## config.mk

```make
export PLATFORM = asap7
export DESIGN_NAME = clk_rst_seq_flat
export DESIGN_NICKNAME = d
export VERILOG_FILES = /design/src/rtl/clk_rst_pkg.sv /design/src/rtl/clk_rst_seq_if.sv /design/src/rtl/rst_sync_bit.sv /design/src/rtl/clk_rst_seq.sv /design/src/flat_wrapper.sv
export SDC_FILE = /design/constraint.sdc
export NUM_CORES = 1
export LEC_CHECK = 0
export ABC_AREA = 1
export BUFFER_PORTS_ARGS = -buffer_cell BUFx2_ASAP7_75t_R
export CORE_UTILIZATION = 47
export CORNER = BC
export CTS_CLUSTER_SIZE = 14
export DETAILED_ROUTE_END_ITERATION = 12
export MAX_ROUTING_LAYER = M5
export PLACE_DENSITY_LB_ADDON = 0.08
export SLEW_MARGIN = 25
export SYNTH_ARGS = -nofsm -noshare
export SYNTH_HDL_FRONTEND = slang
export SYNTH_SLANG_ARGS = --single-unit
export TNS_END_PERCENT = 5
```

## constraint.sdc

```tcl
# times in ps, capacitances in fF
create_clock -name CLK -period 160 [get_ports CLK]
set_input_delay 32 -clock CLK [delete_from_list [all_inputs] [get_ports CLK]]
set_output_delay 32 -clock CLK [all_outputs]
set_load 0.5 [all_outputs]
```

## src/rtl/clk_rst_pkg.sv

```systemverilog
// Shared types and constants for the clock-enable / reset sequencer.
// FSM encoding, loss counter width and default parameter values.
package clk_rst_pkg;

    typedef enum logic [1:0] {
        WAIT_LOCK = 2'd0,
        STABLE    = 2'd1,
        RELEASE   = 2'd2,
        RUN       = 2'd3
    } seq_state_t;

    localparam int LOSS_CNT_W = 8;

    localparam int DEF_NLOCK       = 2;
    localparam int DEF_NCH         = 3;
    localparam int DEF_SYNC_STAGES = 2;
    localparam int DEF_LOCK_CYCLES = 16;
    localparam int DEF_STAGGER     = 4;
    localparam int DEF_CE_DIV      = 2;

    // Counter width for a modulus n, never narrower than one bit.
    function automatic int cnt_w(input int n);
        return (n < 2) ? 1 : $clog2(n);
    endfunction

endpackage

```

## src/rtl/clk_rst_seq_if.sv

```systemverilog
// Lock/soft-reset inputs and reset/status outputs of the sequencer.
// The master side drives locks and requests; the slave side is the sequencer.
interface clk_rst_seq_if #(
    parameter int NLOCK = 2,
    parameter int NCH   = 3
);
    import clk_rst_pkg::*;

    logic [NLOCK-1:0]      lock_in;
    logic                  soft_rst;
    logic [NCH-1:0]        crst;
    logic                  ready;
    logic [LOSS_CNT_W-1:0] loss_cnt;
    logic                  ce;

    modport master (output lock_in, soft_rst, input crst, ready, loss_cnt, ce);
    modport slave  (input lock_in, soft_rst, output crst, ready, loss_cnt, ce);

endinterface

```

## src/rtl/rst_sync_bit.sv

```systemverilog
// Single-bit synchroniser chain, SYNC_STAGES flops deep.
// Cleared asynchronously so a reset sequencer never sees stale lock state.
module rst_sync_bit #(
    parameter int SYNC_STAGES = 2
) (
    input  logic clk,
    input  logic rst_n,
    input  logic d,
    output logic q
);

    logic [SYNC_STAGES-1:0] sync_q;

    always_ff @(posedge clk or negedge rst_n) begin
        if (!rst_n) begin
            sync_q <= '0;
        end else begin
            sync_q <= {sync_q[SYNC_STAGES-2:0], d};
        end
    end

    assign q = sync_q[SYNC_STAGES-1];

endmodule

```

## src/rtl/clk_rst_seq.sv

```systemverilog
// Lock-filtered, staggered reset sequencer with lock-loss counter.
// Optional divided clock enable when CLK_RST_SEQ_CE_EN is defined.
//
// state     | meaning
// WAIT_LOCK | all channels in reset, waiting for lock and no soft request
// STABLE    | counting consecutive locked cycles
// RELEASE   | releasing channels one by one, STAGGER cycles apart
// RUN       | all channels released, ready high
module clk_rst_seq
    import clk_rst_pkg::*;
#(
    parameter int NLOCK       = DEF_NLOCK,
    parameter int NCH         = DEF_NCH,
    parameter int SYNC_STAGES = DEF_SYNC_STAGES,
    parameter int LOCK_CYCLES = DEF_LOCK_CYCLES,
    parameter int STAGGER     = DEF_STAGGER,
    parameter int CE_DIV      = DEF_CE_DIV
) (
    input  logic          CLK,
    input  logic          RST,
    clk_rst_seq_if.slave  bus
);

    localparam int CNT_W  = cnt_w(LOCK_CYCLES);
    localparam int STAG_W = cnt_w(STAGGER);
    localparam int K_W    = cnt_w(NCH);

    if (SYNC_STAGES < 2 || LOCK_CYCLES < 1 || STAGGER < 1 || CE_DIV < 2) begin : g_bad_param
        $error("clk_rst_seq: parameter out of range");
    end

    logic [NLOCK-1:0] lock_all;
    logic             lk_s;
    logic             sr_s;

    assign lock_all = bus.lock_in;

    rst_sync_bit #(.SYNC_STAGES(SYNC_STAGES)) u_lk_sync (
        .clk(CLK), .rst_n(RST), .d(&lock_all), .q(lk_s)
    );

    rst_sync_bit #(.SYNC_STAGES(SYNC_STAGES)) u_sr_sync (
        .clk(CLK), .rst_n(RST), .d(bus.soft_rst), .q(sr_s)
    );

    seq_state_t            state_q, state_d;
    logic [CNT_W-1:0]      cnt_q, cnt_d;
    logic [STAG_W-1:0]     stag_q, stag_d;
    logic [K_W-1:0]        k_q, k_d;
    logic [NCH-1:0]        crst_q, crst_d;
    logic                  ready_q, ready_d;
    logic [LOSS_CNT_W-1:0] loss_q, loss_d;

    always_ff @(posedge CLK or negedge RST) begin
        if (!RST) begin
            state_q <= WAIT_LOCK;
            cnt_q   <= '0;
            stag_q  <= '0;
            k_q     <= '0;
            crst_q  <= '1;
            ready_q <= 1'b0;
            loss_q  <= '0;
        end else begin
            state_q <= state_d;
            cnt_q   <= cnt_d;
            stag_q  <= stag_d;
            k_q     <= k_d;
            crst_q  <= crst_d;
            ready_q <= ready_d;
            loss_q  <= loss_d;
        end
    end

    always_comb begin
        state_d = state_q;
        cnt_d   = cnt_q;
        stag_d  = stag_q;
        k_d     = k_q;
        crst_d  = crst_q;
        ready_d = ready_q;
        loss_d  = loss_q;

        // A single abort edge counts at most once, whatever caused it.
        if (state_q != WAIT_LOCK && (!lk_s || sr_s)) begin
            state_d = WAIT_LOCK;
            cnt_d   = '0;
            stag_d  = '0;
            k_d     = '0;
            crst_d  = '1;
            ready_d = 1'b0;
            if (!lk_s && (state_q == RELEASE || state_q == RUN) && loss_q != '1) begin
                loss_d = loss_q + 1'b1;
            end
        end else begin
            case (state_q)
                WAIT_LOCK: begin
                    crst_d  = '1;
                    ready_d = 1'b0;
                    if (lk_s && !sr_s) begin
                        state_d = STABLE;
                        cnt_d   = '0;
                    end
                end
                STABLE: begin
                    if (cnt_q == CNT_W'(LOCK_CYCLES - 1)) begin
                        state_d   = RELEASE;
                        crst_d[0] = 1'b0;
                        k_d       = '0;
                        stag_d    = '0;
                    end else begin
                        cnt_d = cnt_q + 1'b1;
                    end
                end
                RELEASE: begin
                    if (k_q == K_W'(NCH - 1)) begin
                        state_d = RUN;
                        ready_d = 1'b1;
                    end else if (stag_q == STAG_W'(STAGGER - 1)) begin
                        stag_d = '0;
                        k_d    = k_q + 1'b1;
                        for (int i = 0; i < NCH; i++) begin
                            if (i == int'(k_q) + 1) crst_d[i] = 1'b0;
                        end
                    end else begin
                        stag_d = stag_q + 1'b1;
                    end
                end
                RUN: begin
                    ready_d = 1'b1;
                end
                default: begin
                    state_d = WAIT_LOCK;
                    crst_d  = '1;
                    ready_d = 1'b0;
                end
            endcase
        end
    end

    assign bus.crst     = crst_q;
    assign bus.ready    = ready_q;
    assign bus.loss_cnt = loss_q;

`ifdef CLK_RST_SEQ_CE_EN
    localparam int DIV_W = cnt_w(CE_DIV);

    logic [DIV_W-1:0] div_q;
    logic             ce_q;

    // Divider only runs while staying in RUN, so the first pulse lands in the CE_DIV-th RUN cycle.
    always_ff @(posedge CLK or negedge RST) begin
        if (!RST) begin
            div_q <= '0;
            ce_q  <= 1'b0;
        end else if (state_q == RUN && state_d == RUN) begin
            div_q <= (div_q == DIV_W'(CE_DIV - 1)) ? '0 : div_q + 1'b1;
            ce_q  <= (div_q == DIV_W'(CE_DIV - 2));
        end else begin
            div_q <= '0;
            ce_q  <= 1'b0;
        end
    end

    assign bus.ce = ce_q;
`else
    assign bus.ce = 1'b0;
`endif

endmodule

```

## src/flat_wrapper.sv

```systemverilog
// flat-port wrapper written by rule: the top's interface ports become plain ports
module clk_rst_seq_flat import clk_rst_pkg::*;
#(
    parameter int NLOCK       = DEF_NLOCK,
    parameter int NCH         = DEF_NCH,
    parameter int SYNC_STAGES = DEF_SYNC_STAGES,
    parameter int LOCK_CYCLES = DEF_LOCK_CYCLES,
    parameter int STAGGER     = DEF_STAGGER,
    parameter int CE_DIV      = DEF_CE_DIV
)
  (CLK, RST, bus_lock_in, bus_soft_rst, bus_crst, bus_ready, bus_loss_cnt, bus_ce);
  clk_rst_seq_if #(.NLOCK(NLOCK), .NCH(NCH)) bus_i ();
  input  logic CLK;
  input  logic RST;
  input wire logic [$bits(bus_i.lock_in)-1:0] bus_lock_in;
  input wire logic [$bits(bus_i.soft_rst)-1:0] bus_soft_rst;
  output wire logic [$bits(bus_i.crst)-1:0] bus_crst;
  output wire logic [$bits(bus_i.ready)-1:0] bus_ready;
  output wire logic [$bits(bus_i.loss_cnt)-1:0] bus_loss_cnt;
  output wire logic [$bits(bus_i.ce)-1:0] bus_ce;
  assign bus_i.lock_in = bus_lock_in;
  assign bus_i.soft_rst = bus_soft_rst;
  assign bus_crst = bus_i.crst;
  assign bus_ready = bus_i.ready;
  assign bus_loss_cnt = bus_i.loss_cnt;
  assign bus_ce = bus_i.ce;
  clk_rst_seq #(.NLOCK(NLOCK), .NCH(NCH), .SYNC_STAGES(SYNC_STAGES), .LOCK_CYCLES(LOCK_CYCLES), .STAGGER(STAGGER), .CE_DIV(CE_DIV)) u_core (.CLK(CLK), .RST(RST), .bus(bus_i));
endmodule
```

## asap7_excerpts/config.mk

```make
# From asap7/config.mk (excerpt)
# The design's config.mk overrides what is set with ?=.
export DONT_USE_CELLS          = *x1p*_ASAP7* *xp*_ASAP7*
export DONT_USE_CELLS          += SDF* ICG*
export MIN_ROUTING_LAYER       ?= M2
export MIN_CLK_ROUTING_LAYER   ?= M4
export MAX_ROUTING_LAYER       ?= M7
```

## asap7_excerpts/tech.lef

```lef
# From asap7/lef/asap7_tech_1x_201209.lef (excerpt)
LAYER M2
  TYPE ROUTING ;
  DIRECTION HORIZONTAL ;
  WIDTH 0.018 ;
  PITCH 0.045 0.036 ;
END M2
LAYER M3
  TYPE ROUTING ;
  DIRECTION VERTICAL ;
  PITCH 0.036 ;
  WIDTH 0.018 ;
END M3
LAYER M4
  TYPE ROUTING ;
  DIRECTION HORIZONTAL ;
  PITCH 0.048 ;
  WIDTH 0.024 ;
END M4
LAYER M5
  TYPE ROUTING ;
  DIRECTION VERTICAL ;
  PITCH 0.048 ;
  WIDTH 0.024 ;
END M5
LAYER M6
  TYPE ROUTING ;
  DIRECTION HORIZONTAL ;
  PITCH 0.064 ;
  WIDTH 0.032 ;
END M6
LAYER M7
  TYPE ROUTING ;
  DIRECTION VERTICAL ;
  PITCH 0.064 ;
  WIDTH 0.032 ;
  TYPE ROUTING ;
  DIRECTION VERTICAL ;
END M7
# From asap7/lef/asap7sc7p5t_28_R_1x_220121a.lef (excerpt)
SITE asap7sc7p5t
  CLASS CORE ;
  SIZE 0.054 BY 0.270 ;
END asap7sc7p5t
```

## asap7_excerpts/setRC.tcl

```tcl
# From asap7/setRC.tcl (excerpt)
# Resistance in kohm and capacitance in fF, per um of wire. Final timing uses extracted values instead.
set_layer_rc -layer M2 -resistance 4.62311E-02 -capacitance 1.84542E-01
set_layer_rc -layer M3 -resistance 3.63251E-02 -capacitance 1.53955E-01
set_layer_rc -layer M4 -resistance 2.03083E-02 -capacitance 1.89434E-01
set_layer_rc -layer M5 -resistance 1.93005E-02 -capacitance 1.71593E-01
set_layer_rc -layer M6 -resistance 1.18619E-02 -capacitance 1.76146E-01
set_layer_rc -layer M7 -resistance 1.25311E-02 -capacitance 1.47030E-01
set_wire_rc -signal -resistance 3.23151E-02 -capacitance 1.73323E-01
set_wire_rc -clock -resistance 5.13971E-02 -capacitance 1.44549E-01
```

## asap7_excerpts/cells.lib

```liberty
/* An excerpt, not the whole library; the values are those that the flow read. It holds, for a
   selection of cell families, the type with the most instances after synthesis. Some cells of the
   worst setup path after synthesis are included. Delay tables are given for some arcs of that path,
   cut to the rows and columns near its slews and loads. Where several tables fit an arc's edges,
   the slowest sets its delay; tables that set no delay on this path are left out. All files have
   the units and conditions of the first. Everything else is left out. */
/* asap7/lib/NLDM/asap7sc7p5t_INVBUF_RVT_FF_nldm_220122.lib.gz */
library (asap7sc7p5t_INVBUF_RVT_FF_nldm_211120) {
  delay_model : table_lookup;
  capacitive_load_unit (1,ff);
  leakage_power_unit : "1pW";
  time_unit : "1ps";
  voltage_unit : "1V";
  nom_temperature : 0;
  nom_voltage : 0.77;
  operating_conditions (PVT_0P77V_0C) {
    process : 1;
    temperature : 0;
    voltage : 0.77;
  }
  cell (INVx1_ASAP7_75t_R) {
    area : 0.04374;
    leakage_power () {
      value : 32.6162;
    }
    pin (Y) {
      direction : output;
      function : "!A";
    }
    pin (A) {
      direction : input;
      capacitance : 0.683716;
    }
  }
}
/* asap7/lib/NLDM/asap7sc7p5t_OA_RVT_FF_nldm_211120.lib.gz */
library (asap7sc7p5t_OA_RVT_FF_nldm_211120) {
  lu_table_template (delay_template_7x7_x1) {
    variable_1 : input_net_transition;
    variable_2 : total_output_net_capacitance;
  }
  cell (OAI21x1_ASAP7_75t_R) {
    area : 0.11664;
    pin (Y) {
      direction : output;
      function : "(!A1 * !A2) + (!B)";
      timing () {
        related_pin : "B";
        timing_sense : negative_unate;
        timing_type : combinational;
        when : "(!A1 * A2)";
        cell_rise (delay_template_7x7_x1) {
          index_1 ("5, 10");
          index_2 ("1.44, 2.88");
          values ( \
            "5.54415, 7.57303", \
            "7.0775, 9.24196" \
          );
        }
      }
    }
    pin (A1) {
      direction : input;
      capacitance : 1.23921;
    }
    pin (A2) {
      direction : input;
      capacitance : 1.07892;
    }
    pin (B) {
      direction : input;
      capacitance : 1.37889;
    }
  }
}
/* asap7/lib/NLDM/asap7sc7p5t_SIMPLE_RVT_FF_nldm_211120.lib.gz */
library (asap7sc7p5t_SIMPLE_RVT_FF_nldm_250407) {
  lu_table_template (delay_template_7x7) {
    variable_1 : input_net_transition;
    variable_2 : total_output_net_capacitance;
  }
  cell (AND2x2_ASAP7_75t_R) {
    area : 0.08748;
    pin (Y) {
      direction : output;
      function : "(A * B)";
      timing () {
        related_pin : "A";
        timing_sense : positive_unate;
        timing_type : combinational;
        cell_fall (delay_template_7x7) {
          index_1 ("40, 80");
          index_2 ("1.44, 2.88");
          values ( \
            "25.0816, 27.4386", \
            "32.54, 35.0937" \
          );
        }
      }
    }
    pin (A) {
      direction : input;
      capacitance : 0.565527;
    }
    pin (B) {
      direction : input;
      capacitance : 0.577011;
    }
  }
  cell (NAND2x1_ASAP7_75t_R) {
    area : 0.08748;
    cell_leakage_power : 73.0228;
    leakage_power () {
      value : 73.0228;
    }
    pin (Y) {
      direction : output;
      function : "(!A) + (!B)";
    }
    pin (A) {
      direction : input;
      capacitance : 1.07898;
    }
    pin (B) {
      direction : input;
      capacitance : 1.08055;
    }
  }
  cell (NOR2x1_ASAP7_75t_R) {
    area : 0.08748;
    pin (Y) {
      direction : output;
      function : "(!A * !B)";
      timing () {
        related_pin : "A";
        timing_sense : negative_unate;
        timing_type : combinational;
        cell_fall (delay_template_7x7) {
          index_1 ("20, 40, 80, 160");
          index_2 ("5.76, 11.52");
          values ( \
            "23.7075, 37.1277", \
            "29.9675, 43.6113", \
            "39.1519, 55.9191", \
            "51.4132, 73.4674" \
          );
        }
      }
    }
    pin (A) {
      direction : input;
      capacitance : 1.08944;
    }
    pin (B) {
      direction : input;
      capacitance : 1.10419;
    }
  }
  cell (XOR2x2_ASAP7_75t_R) {
    area : 0.16038;
    pin (Y) {
      direction : output;
      function : "(A * !B) + (!A * B)";
      timing () {
        related_pin : "A";
        timing_sense : non_unate;
        timing_type : combinational;
        cell_rise (delay_template_7x7) {
          index_1 ("5, 10, 20");
          index_2 ("1.44, 2.88, 5.76");
          values ( \
            "23.4709, 26.0977, 30.5693", \
            "24.9618, 27.5928, 32.0635", \
            "27.5547, 30.1879, 34.6614" \
          );
        }
      }
    }
    pin (A) {
      direction : input;
      capacitance : 0.995826;
    }
    pin (B) {
      direction : input;
      capacitance : 1.08174;
    }
  }
}
/* asap7/lib/NLDM/asap7sc7p5t_SEQ_RVT_FF_nldm_220123.lib */
library (asap7sc7p5t_SEQ_RVT_FF_nldm_220123) {
  lu_table_template (delay_template_7x7) {
    variable_1 : input_net_transition;
    variable_2 : total_output_net_capacitance;
  }
  cell (DFFASRHQNx1_ASAP7_75t_R) {
    area : 0.37908;
    leakage_power () {
      value : 190.671;
    }
    pin (QN) {
      direction : output;
      function : "IQN";
      timing () {
        related_pin : "CLK";
        timing_sense : non_unate;
        timing_type : rising_edge;
        cell_rise (delay_template_7x7) {
          index_1 ("5, 10, 20");
          index_2 ("5.76, 11.52");
          values ( \
            "55.9834, 72.4464", \
            "57.5094, 74.0094", \
            "60.2201, 76.7139" \
          );
        }
      }
    }
    pin (CLK) {
      direction : input;
      capacitance : 0.503152;
    }
    pin (D) {
      direction : input;
      capacitance : 0.623429;
    }
    pin (RESETN) {
      direction : input;
      capacitance : 0.802909;
    }
    pin (SETN) {
      direction : input;
      capacitance : 1.16446;
    }
    ff (IQN,IQNN) {
      clear : "!SETN";
      clocked_on : "CLK";
      next_state : "!D";
      preset : "!RESETN";
    }
  }
}
```

# After elaboration in Yosys (flattened, before gate mapping)
# Cells that the tools add are included.
[totals]
register_bits = 26
word_cells = 90
[op_classes]
n_addsub = 5
eq_ne = 18
mux = 30
n_reduce_logical = 26
[ops]
columns = ["op", "n"]
rows = [
  ["== test 2 x 32 -> 1 bit, first input constant", 1],
  ["== test 3 x 32 -> 1 bit, first input constant", 1],
  ["zero test 32 bit", 1],
  ["2-to-1 mux 2 bit", 11],
  ["inequality test 3 x 2 -> 1 bit, second input constant", 7],
  ["AND reduction 4 bit", 4],
  ["2-to-1 mux 4 bit", 3],
  ["case mux 2 bit (2 select lines)", 3],
  ["2-to-1 mux 3 bit", 3],
  ["nonzero test 3 bit", 3],
  ["adder 8 x 1 -> 8 bit, second input constant", 1],
  ["== test 2 bit, second input constant", 4],
  ["inequality test 8 bit, second input constant", 1],
  ["case mux 4 bit (2 select lines)", 1],
  ["nonzero test 4 bit", 2],
  ["2-to-1 mux 1 bit", 6],
  ["inequality test 3 x 1 -> 1 bit, second input constant", 2],
  ["case mux 1 bit (3 select lines)", 2],
  ["case mux 2 bit (3 select lines)", 1],
  ["AND reduction 2 bit", 3],
  ["AND reduction 3 bit", 2],
  ["AND reduction 5 bit", 1],
  ["adder 2 x 1 -> 2 bit, second input constant", 2],
  ["adder 4 x 1 -> 4 bit, second input constant", 1],
  ["other kinds (8)", 13],
]

# Logic depth before layout (Yosys ltp)
[logic_depth]
ltp_word = 7
ltp_mapped = 7
ltp_nobuf = 7

# Hierarchy
# A second synthesis with hierarchy kept.
[unflattened]
hier_cells = 167
hier_area_um2 = 22.978
[by_module_without_submodules]
columns = ["mod", "n_inst", "cells_per_inst", "area_per_inst_um2"]
rows = [
  ["clk_rst_seq", 1, 157, 21.083],
  ["rst_sync_bit", 2, 5, 0.948],
]

# Worst setup path before layout
# No wires, ideal clock.
[synth_path]
path_type = "register -> register"
startpoint = "register u_core.state_q[1]"
endpoint = "register u_core.loss_q[2], in the netlist u_core.bus.loss_cnt[2]"
setup_time_ps = 14.7
t_arrival_ps = 147.7
slack_ps = -2.4
path_stages_with_launch = 5
n_path_buf = 0
cell_sequence = "DFFASRHQNx1 > NOR2x1 > AND2x2 > OAI21x1 > XOR2x2"
[synth_via]
elab_chain_len = 5
elab_cells_between_ends = 8
classes_between = "eq/ne (2); reduce/logical (6)"
[synth_rtl]
columns = ["element", "line", "source"]
rows = [
  ["start, declared", "clk_rst_seq.sv:46", "seq_state_t state_q, state_d;"],
  ["start signal, assigned", "clk_rst_seq.sv:64", "state_q <= state_d;"],
  ["== test 2 bit", "clk_rst_seq.sv:91", "if (!lk_s && (state_q == RELEASE || state_q == RUN) && loss_q != '1) begin"],
  ["logical OR 1 bit", "clk_rst_seq.sv:91", ""],
  ["logical AND 1 bit (2 in series)", "clk_rst_seq.sv:91", ""],
  ["AND reduction 2 bit (no line) (*)", "-", ""],
  ["end signal, assigned", "clk_rst_seq.sv:70", "loss_q <= loss_d;"],
  ["end, declared", "clk_rst_seq.sv:52", "logic [LOSS_CNT_W-1:0] loss_q, loss_d;"],
]
# Mark *: on every way between the ends. The rest lies on a longest branch, timed or not.
# A chain may end at the register's enable or synchronous reset.

# Final worst setup path
[layout_path]
startpoint = "register u_core.state_q[0]"
endpoint = "register u_core.stag_q[0]"
[layout_via]
elab_chain_len = 4
elab_cells_between_ends = 10
classes_between = "eq/ne (4); mux (2); reduce/logical (4)"
[layout_rtl]
columns = ["element", "line", "source"]
rows = [
  ["nonzero test 2 bit", "clk_rst_seq.sv:84", "if (state_q != WAIT_LOCK && (!lk_s || sr_s)) begin"],
  ["logical AND 1 bit", "clk_rst_seq.sv:84", ""],
  ["inequality test 3 x 2 -> 1 bit (no line), or another cell as far along", "-", ""],
  ["AND reduction 3 bit (no line)", "-", ""],
  ["end signal, assigned", "clk_rst_seq.sv:66", "stag_q <= stag_d;"],
  ["end, declared", "clk_rst_seq.sv:48", "logic [STAG_W-1:0] stag_q, stag_d;"],
]
# Parallel ways exist; a longest one is shown, timed or not.

# Cells and area after synthesis, for the excerpt's cell types
[synth_cell_usage]
columns = ["lib_cell", "n", "area_um2"]
rows = [
  ["DFFASRHQNx1", 26, 9.856],
  ["INVx1", 25, 1.094],
  ["NAND2x1", 22, 1.925],
  ["NOR2x1", 19, 1.662],
  ["OAI21x1", 18, 2.100],
  ["AND2x2", 8, 0.700],
  ["XOR2x2", 4, 0.642],
  ["types not in the excerpt (15)", 35, 3.995],
  ["total", 157, 21.972],
]

# Worst setup path after synthesis, arc by arc
# No wires, ideal clock.
[synth_launch]
path_type = "register -> register"
launch_clock_arrival_ps = 0.0
[synth_arcs]
columns = ["lib_cell", "arc", "edges", "input_transition_ps", "load_cap_fF", "cell_delay_ps", "t_out_ps"]
rows = [
  ["DFFASRHQNx1", "CLK -> QN", "rise -> rise", 0.0, 5.97, 55.0, 55.0],
  ["NOR2x1", "A -> Y", "rise -> fall", 45.0, 7.11, 34.4, 89.5],
  ["AND2x2", "A -> Y", "fall -> fall", 45.2, 1.38, 25.9, 115.4],
  ["OAI21x1", "B -> Y", "fall -> rise", 8.4, 1.48, 6.7, 122.1],
  ["XOR2x2", "A -> Y", "rise -> rise", 18.5, 0.62, 25.7, 147.7],
]
[synth_path_end]
t_arrival_ps = 147.7
required_ps = 145.3
slack_ps = -2.4

==> impl_summary.md <==
Critical path
The cell at the slowest stage of the critical path is DFFASRHQNx1. For the worst setup path, the data required time is 184 ps. The total buffers and inverters traversed by the critical path is 2.

The family with the most delay on the worst path is flip-flops. In this design, the stage delay of the slowest critical-path cell is 58 ps. The signal on the critical path passes through INVx4 > BUFx3 > NOR2x1 > OAI21x1 > NOR2x1 > AOI21x1. In this design, the critical path's most frequently occurring cell is NOR2x1. Along the worst path, the maximum fanout reaches 4.

In this run the critical register-to-register path is launched from u_core.state_q[0]$_DFFE_PN0P_. The startpoint-to-endpoint class of the critical path is reg2reg. At the worst endpoint, the arrival time is 180 ps. The critical path endpoint category is a register. STA classifies the critical path startpoint as a register.

In this run the worst setup path begins at u_core.state_q[0]$_DFFE_PN0P_.

Floorplanning
The die footprint is 78.1 um^2. The die is 8.84 um tall. The top-level port count is 18. The floorplan step defined a core boundary enclosing 45.9 um^2.

For this configuration, the core starts out at a cell density of 0.478. The row count is 25. The die is 8.84 um wide.

Finish
The finished layout holds 271 standard cells, fillers aside. The ratio of cells with drive above 1 in the final layout is 0.326. The area growth from synthesis to layout is 26.3%. For this run, the share of the core covered by cells in the final layout is 0.604. 0 antenna diodes ended up in the layout. The net count of the finished layout is 228.

Routing
Using the TritonRoute via totals, the vias-per-cell ratio works out to 5.32. The mean routed wirelength per cell is 1.30 um. The residual antenna-violating net count after detailed routing is 0. Across all layers, the routed design uses 1442 vias. The pre-antenna-repair detailed-routing pass consisted of 2 iterations. The wire length after detailed routing is 351 um.

The initial detailed-routing violation count is 11. The count of unresolved DRC violations after routing is 0.

CTS
The clock root buffer master is BUFx2. Clock latency on the worst-skew pair, taken at its later pin, is 37 ps. The TritonCTS sink count is 26. The number of buffers inserted during clock tree synthesis is 3.

The maximum root-to-sink buffer count is 2. TritonCTS built the clock tree. Clock-pin slew was measured on the worst setup and hold paths at 31 ps. The total number of H-tree levels is 1.

Power and ir drop
The clock group share of total power is 0.273. The part of the total power dissipated in combinational logic is 0.228. The internal power is 232 uW. Across the VDD grid, the largest voltage drop is 3990 uV. The register share of total power is 0.498. The analysis attributes to cell leakage a power of 14.7 nW.

Of the total power, the share spent switching nets is 0.341. The power density over cell area is 12700 nW/um^2. The switching power is 120 uW.

STA
After routing, the total negative slack on setup checks comes to 0 ps. The max-slew violation count came to 0. Of the available clock period, the critical path in the final layout requires 0.976. Setup repair after global routing could not meet its margin everywhere. The worst hold slack after final layout is 2.45 ps. The maximum clock skew at final layout is 3.67 ps. Measured against its own limit, the worst slew margin works out to 0.727. The maximum clock frequency is 6410 MHz. The pin slew with the least headroom to its limit is 87.3 ps.

The final hold violation count is 0. Setup violations remaining at the end of the flow were counted as 0. The final period demand of the worst path is 156 ps.

Synthesis
Counting flops with an async set or reset pin after synthesis yields a share of 1.00. The main flop type after synthesis is DFFASRHQNx1. Of the synthesized area, sequential elements account for 0.449. The cell area after technology mapping is 22.0 um^2. For this run, the number of Yosys warnings is 1. The count of cell types in the netlist is 22. The synthesized design contains 26 register bits. A synthesized cell averages 0.140 um^2. The synthesized design spends more area on one cell type than any other, namely DFFASRHQNx1.

Yosys attributes the largest share of cell area to DFFASRHQNx1 (45%), OAI21x1 (9.6%), NAND2x1 (8.8%). The commonest cells after synthesis are DFFASRHQNx1 (26), INVx1 (25), NAND2x1 (22), NOR2x1 (19), OAI21x1 (18). The most numerous cell in the Yosys netlist is DFFASRHQNx1. After technology mapping, the gate count stands at 157. The area share of the largest cell type after synthesis is 0.449.

Global route
The first global-routing pass estimated 607 um of wire. The number of global-route vias before repair was 1442. The maximum number of pins on one net before global-route repair is 27. The all-layer global routing usage is 0.0798. The global route total overflow is 0.

Outcome
The run finished with clean final reports.

Placed design
The congestion estimate from routability-driven global placement came to 0.560. Input and output buffers added on the ports amount to 16. The cell count after placement is 264. The HPWL reported at the end of detailed placement is 285 um.

Min path
The startpoint identified for the worst hold timing path is bus_soft_rst. The class of the worst hold path is in2reg.

Run
Max-cap violations in this run came to 0.
==> cells by family (layout without fill, tap and decap cells) <==
group | after synthesis | count (layout) | synth area share
compound gates | 32 | 32 | 0.169
other cells | 2 | 27 | 0.00398
buf+inv | 30 | 69 | 0.0657
flops | 26 | 26 | 0.449
simple gates | 63 | 63 | 0.283
xor+xnor | 4 | 4 | 0.0292
==> flip-flops by register name, indices dropped and copies added (netlist names) <==
name,count
u_core.bus.crst,3
u_core.cnt_q,4
u_core.bus.loss_cnt,8
u_core.k_q,2
u_core.state_q,2
u_core.stag_q,2
u_core.bus.ready,1
u_core.u_sr_sync.sync_q,2
u_core.u_lk_sync.sync_q,2
==> layer usage <==
metal | wire, um | share of wire | track usage | vias to the layer above
M2 | 126 | 0.36 | 0.129 | 796
M1 | - | - | - | 582
M5 | 7 | 0.020 | 0.0179 | 0
M4 | 18 | 0.051 | 0.0128 | 13
M3 | 197 | 0.56 | 0.135 | 51
M7 | 0 | 0 | - | -
M6 | 0 | 0 | - | 0
==> path summary, 6_finish.rpt <==
kind,slack [ps],to,cells past startpoint
worst max-delay path,4,u_core.stag_q[0]$_DFFE_PN0P_,6
max in group asynchronous,113,u_core.bus.crst[0]$_DFFE_PN1P_,1
worst max register to register,4,u_core.stag_q[0]$_DFFE_PN0P_,6
min in group asynchronous,5,u_core.k_q[1]$_DFFE_PN0P_,1
worst min-delay path,2,u_core.u_sr_sync.sync_q[0]$_DFF_PN0_,2
worst min register to register,32,u_core.u_sr_sync.sync_q[1]$_DFF_PN0_,1
==> power groups by stage <==
stage,registers [mW],logic [mW],clock network (mW)
2_1_floorplan,0.183,0.0431,0
3_3_place_gp,0.181,0.0711,0
3_5_place_dp,0.181,0.0715,0
4_1_cts,0.176,0.0725,0.0973
5_1_grt,0.176,0.0841,0.104
6_report,0.175,0.0804,0.0962
==> cell usage in the layout, fill, tap and decap left out, drive strengths merged <==
cell type and instances:
TIELO 1, BUF 40, DFFASRHQN 26, OA21 3, NAND3 2, NOR2 21
INV 29, OAI21 18, AND2 8, XOR2 4, OR4 3, NAND2 29
AOI21 5, OAI22 1, TIEHI 26, AO21 4, AO31 1
==> through the flow <==
step           power, mW  setup slack, ps  instance area [um^2]
2_1_floorplan      0.226           0.0199                  23.1
3_3_place_gp       0.252             8.80                  27.2
3_5_place_dp       0.252             7.18                  27.2
4_1_cts            0.345             1.34                  27.5
5_1_grt            0.364           -0.948                  27.7
6_report           0.352             3.89                  27.7
==> cell type report <==
| type | instances | area, um^2 |
|---|---|---|
| Tie cell | 27 | 1.18 |
| Inverter | 29 | 1.40 |
| Timing Repair Buffer | 37 | 2.99 |
| Sequential cell | 26 | 9.86 |
| Tap cell | 50 | 1.46 |
| Multi-Input combinational cell | 99 | 10.6 |
| Fill cell | 256 | 18.2 |
| Clock buffer | 3 | 0.219 |
==> repair_timing <==
action,4_1_cts,5_1_grt
setup buffers,1,2
hold buffers,1,0
hold endpoints to repair,1,0
resized for setup,0,2
endpoints found under the setup margin,1,5
pin swaps,0,0
Note: power is estimated with default switching activity, not from simulation.
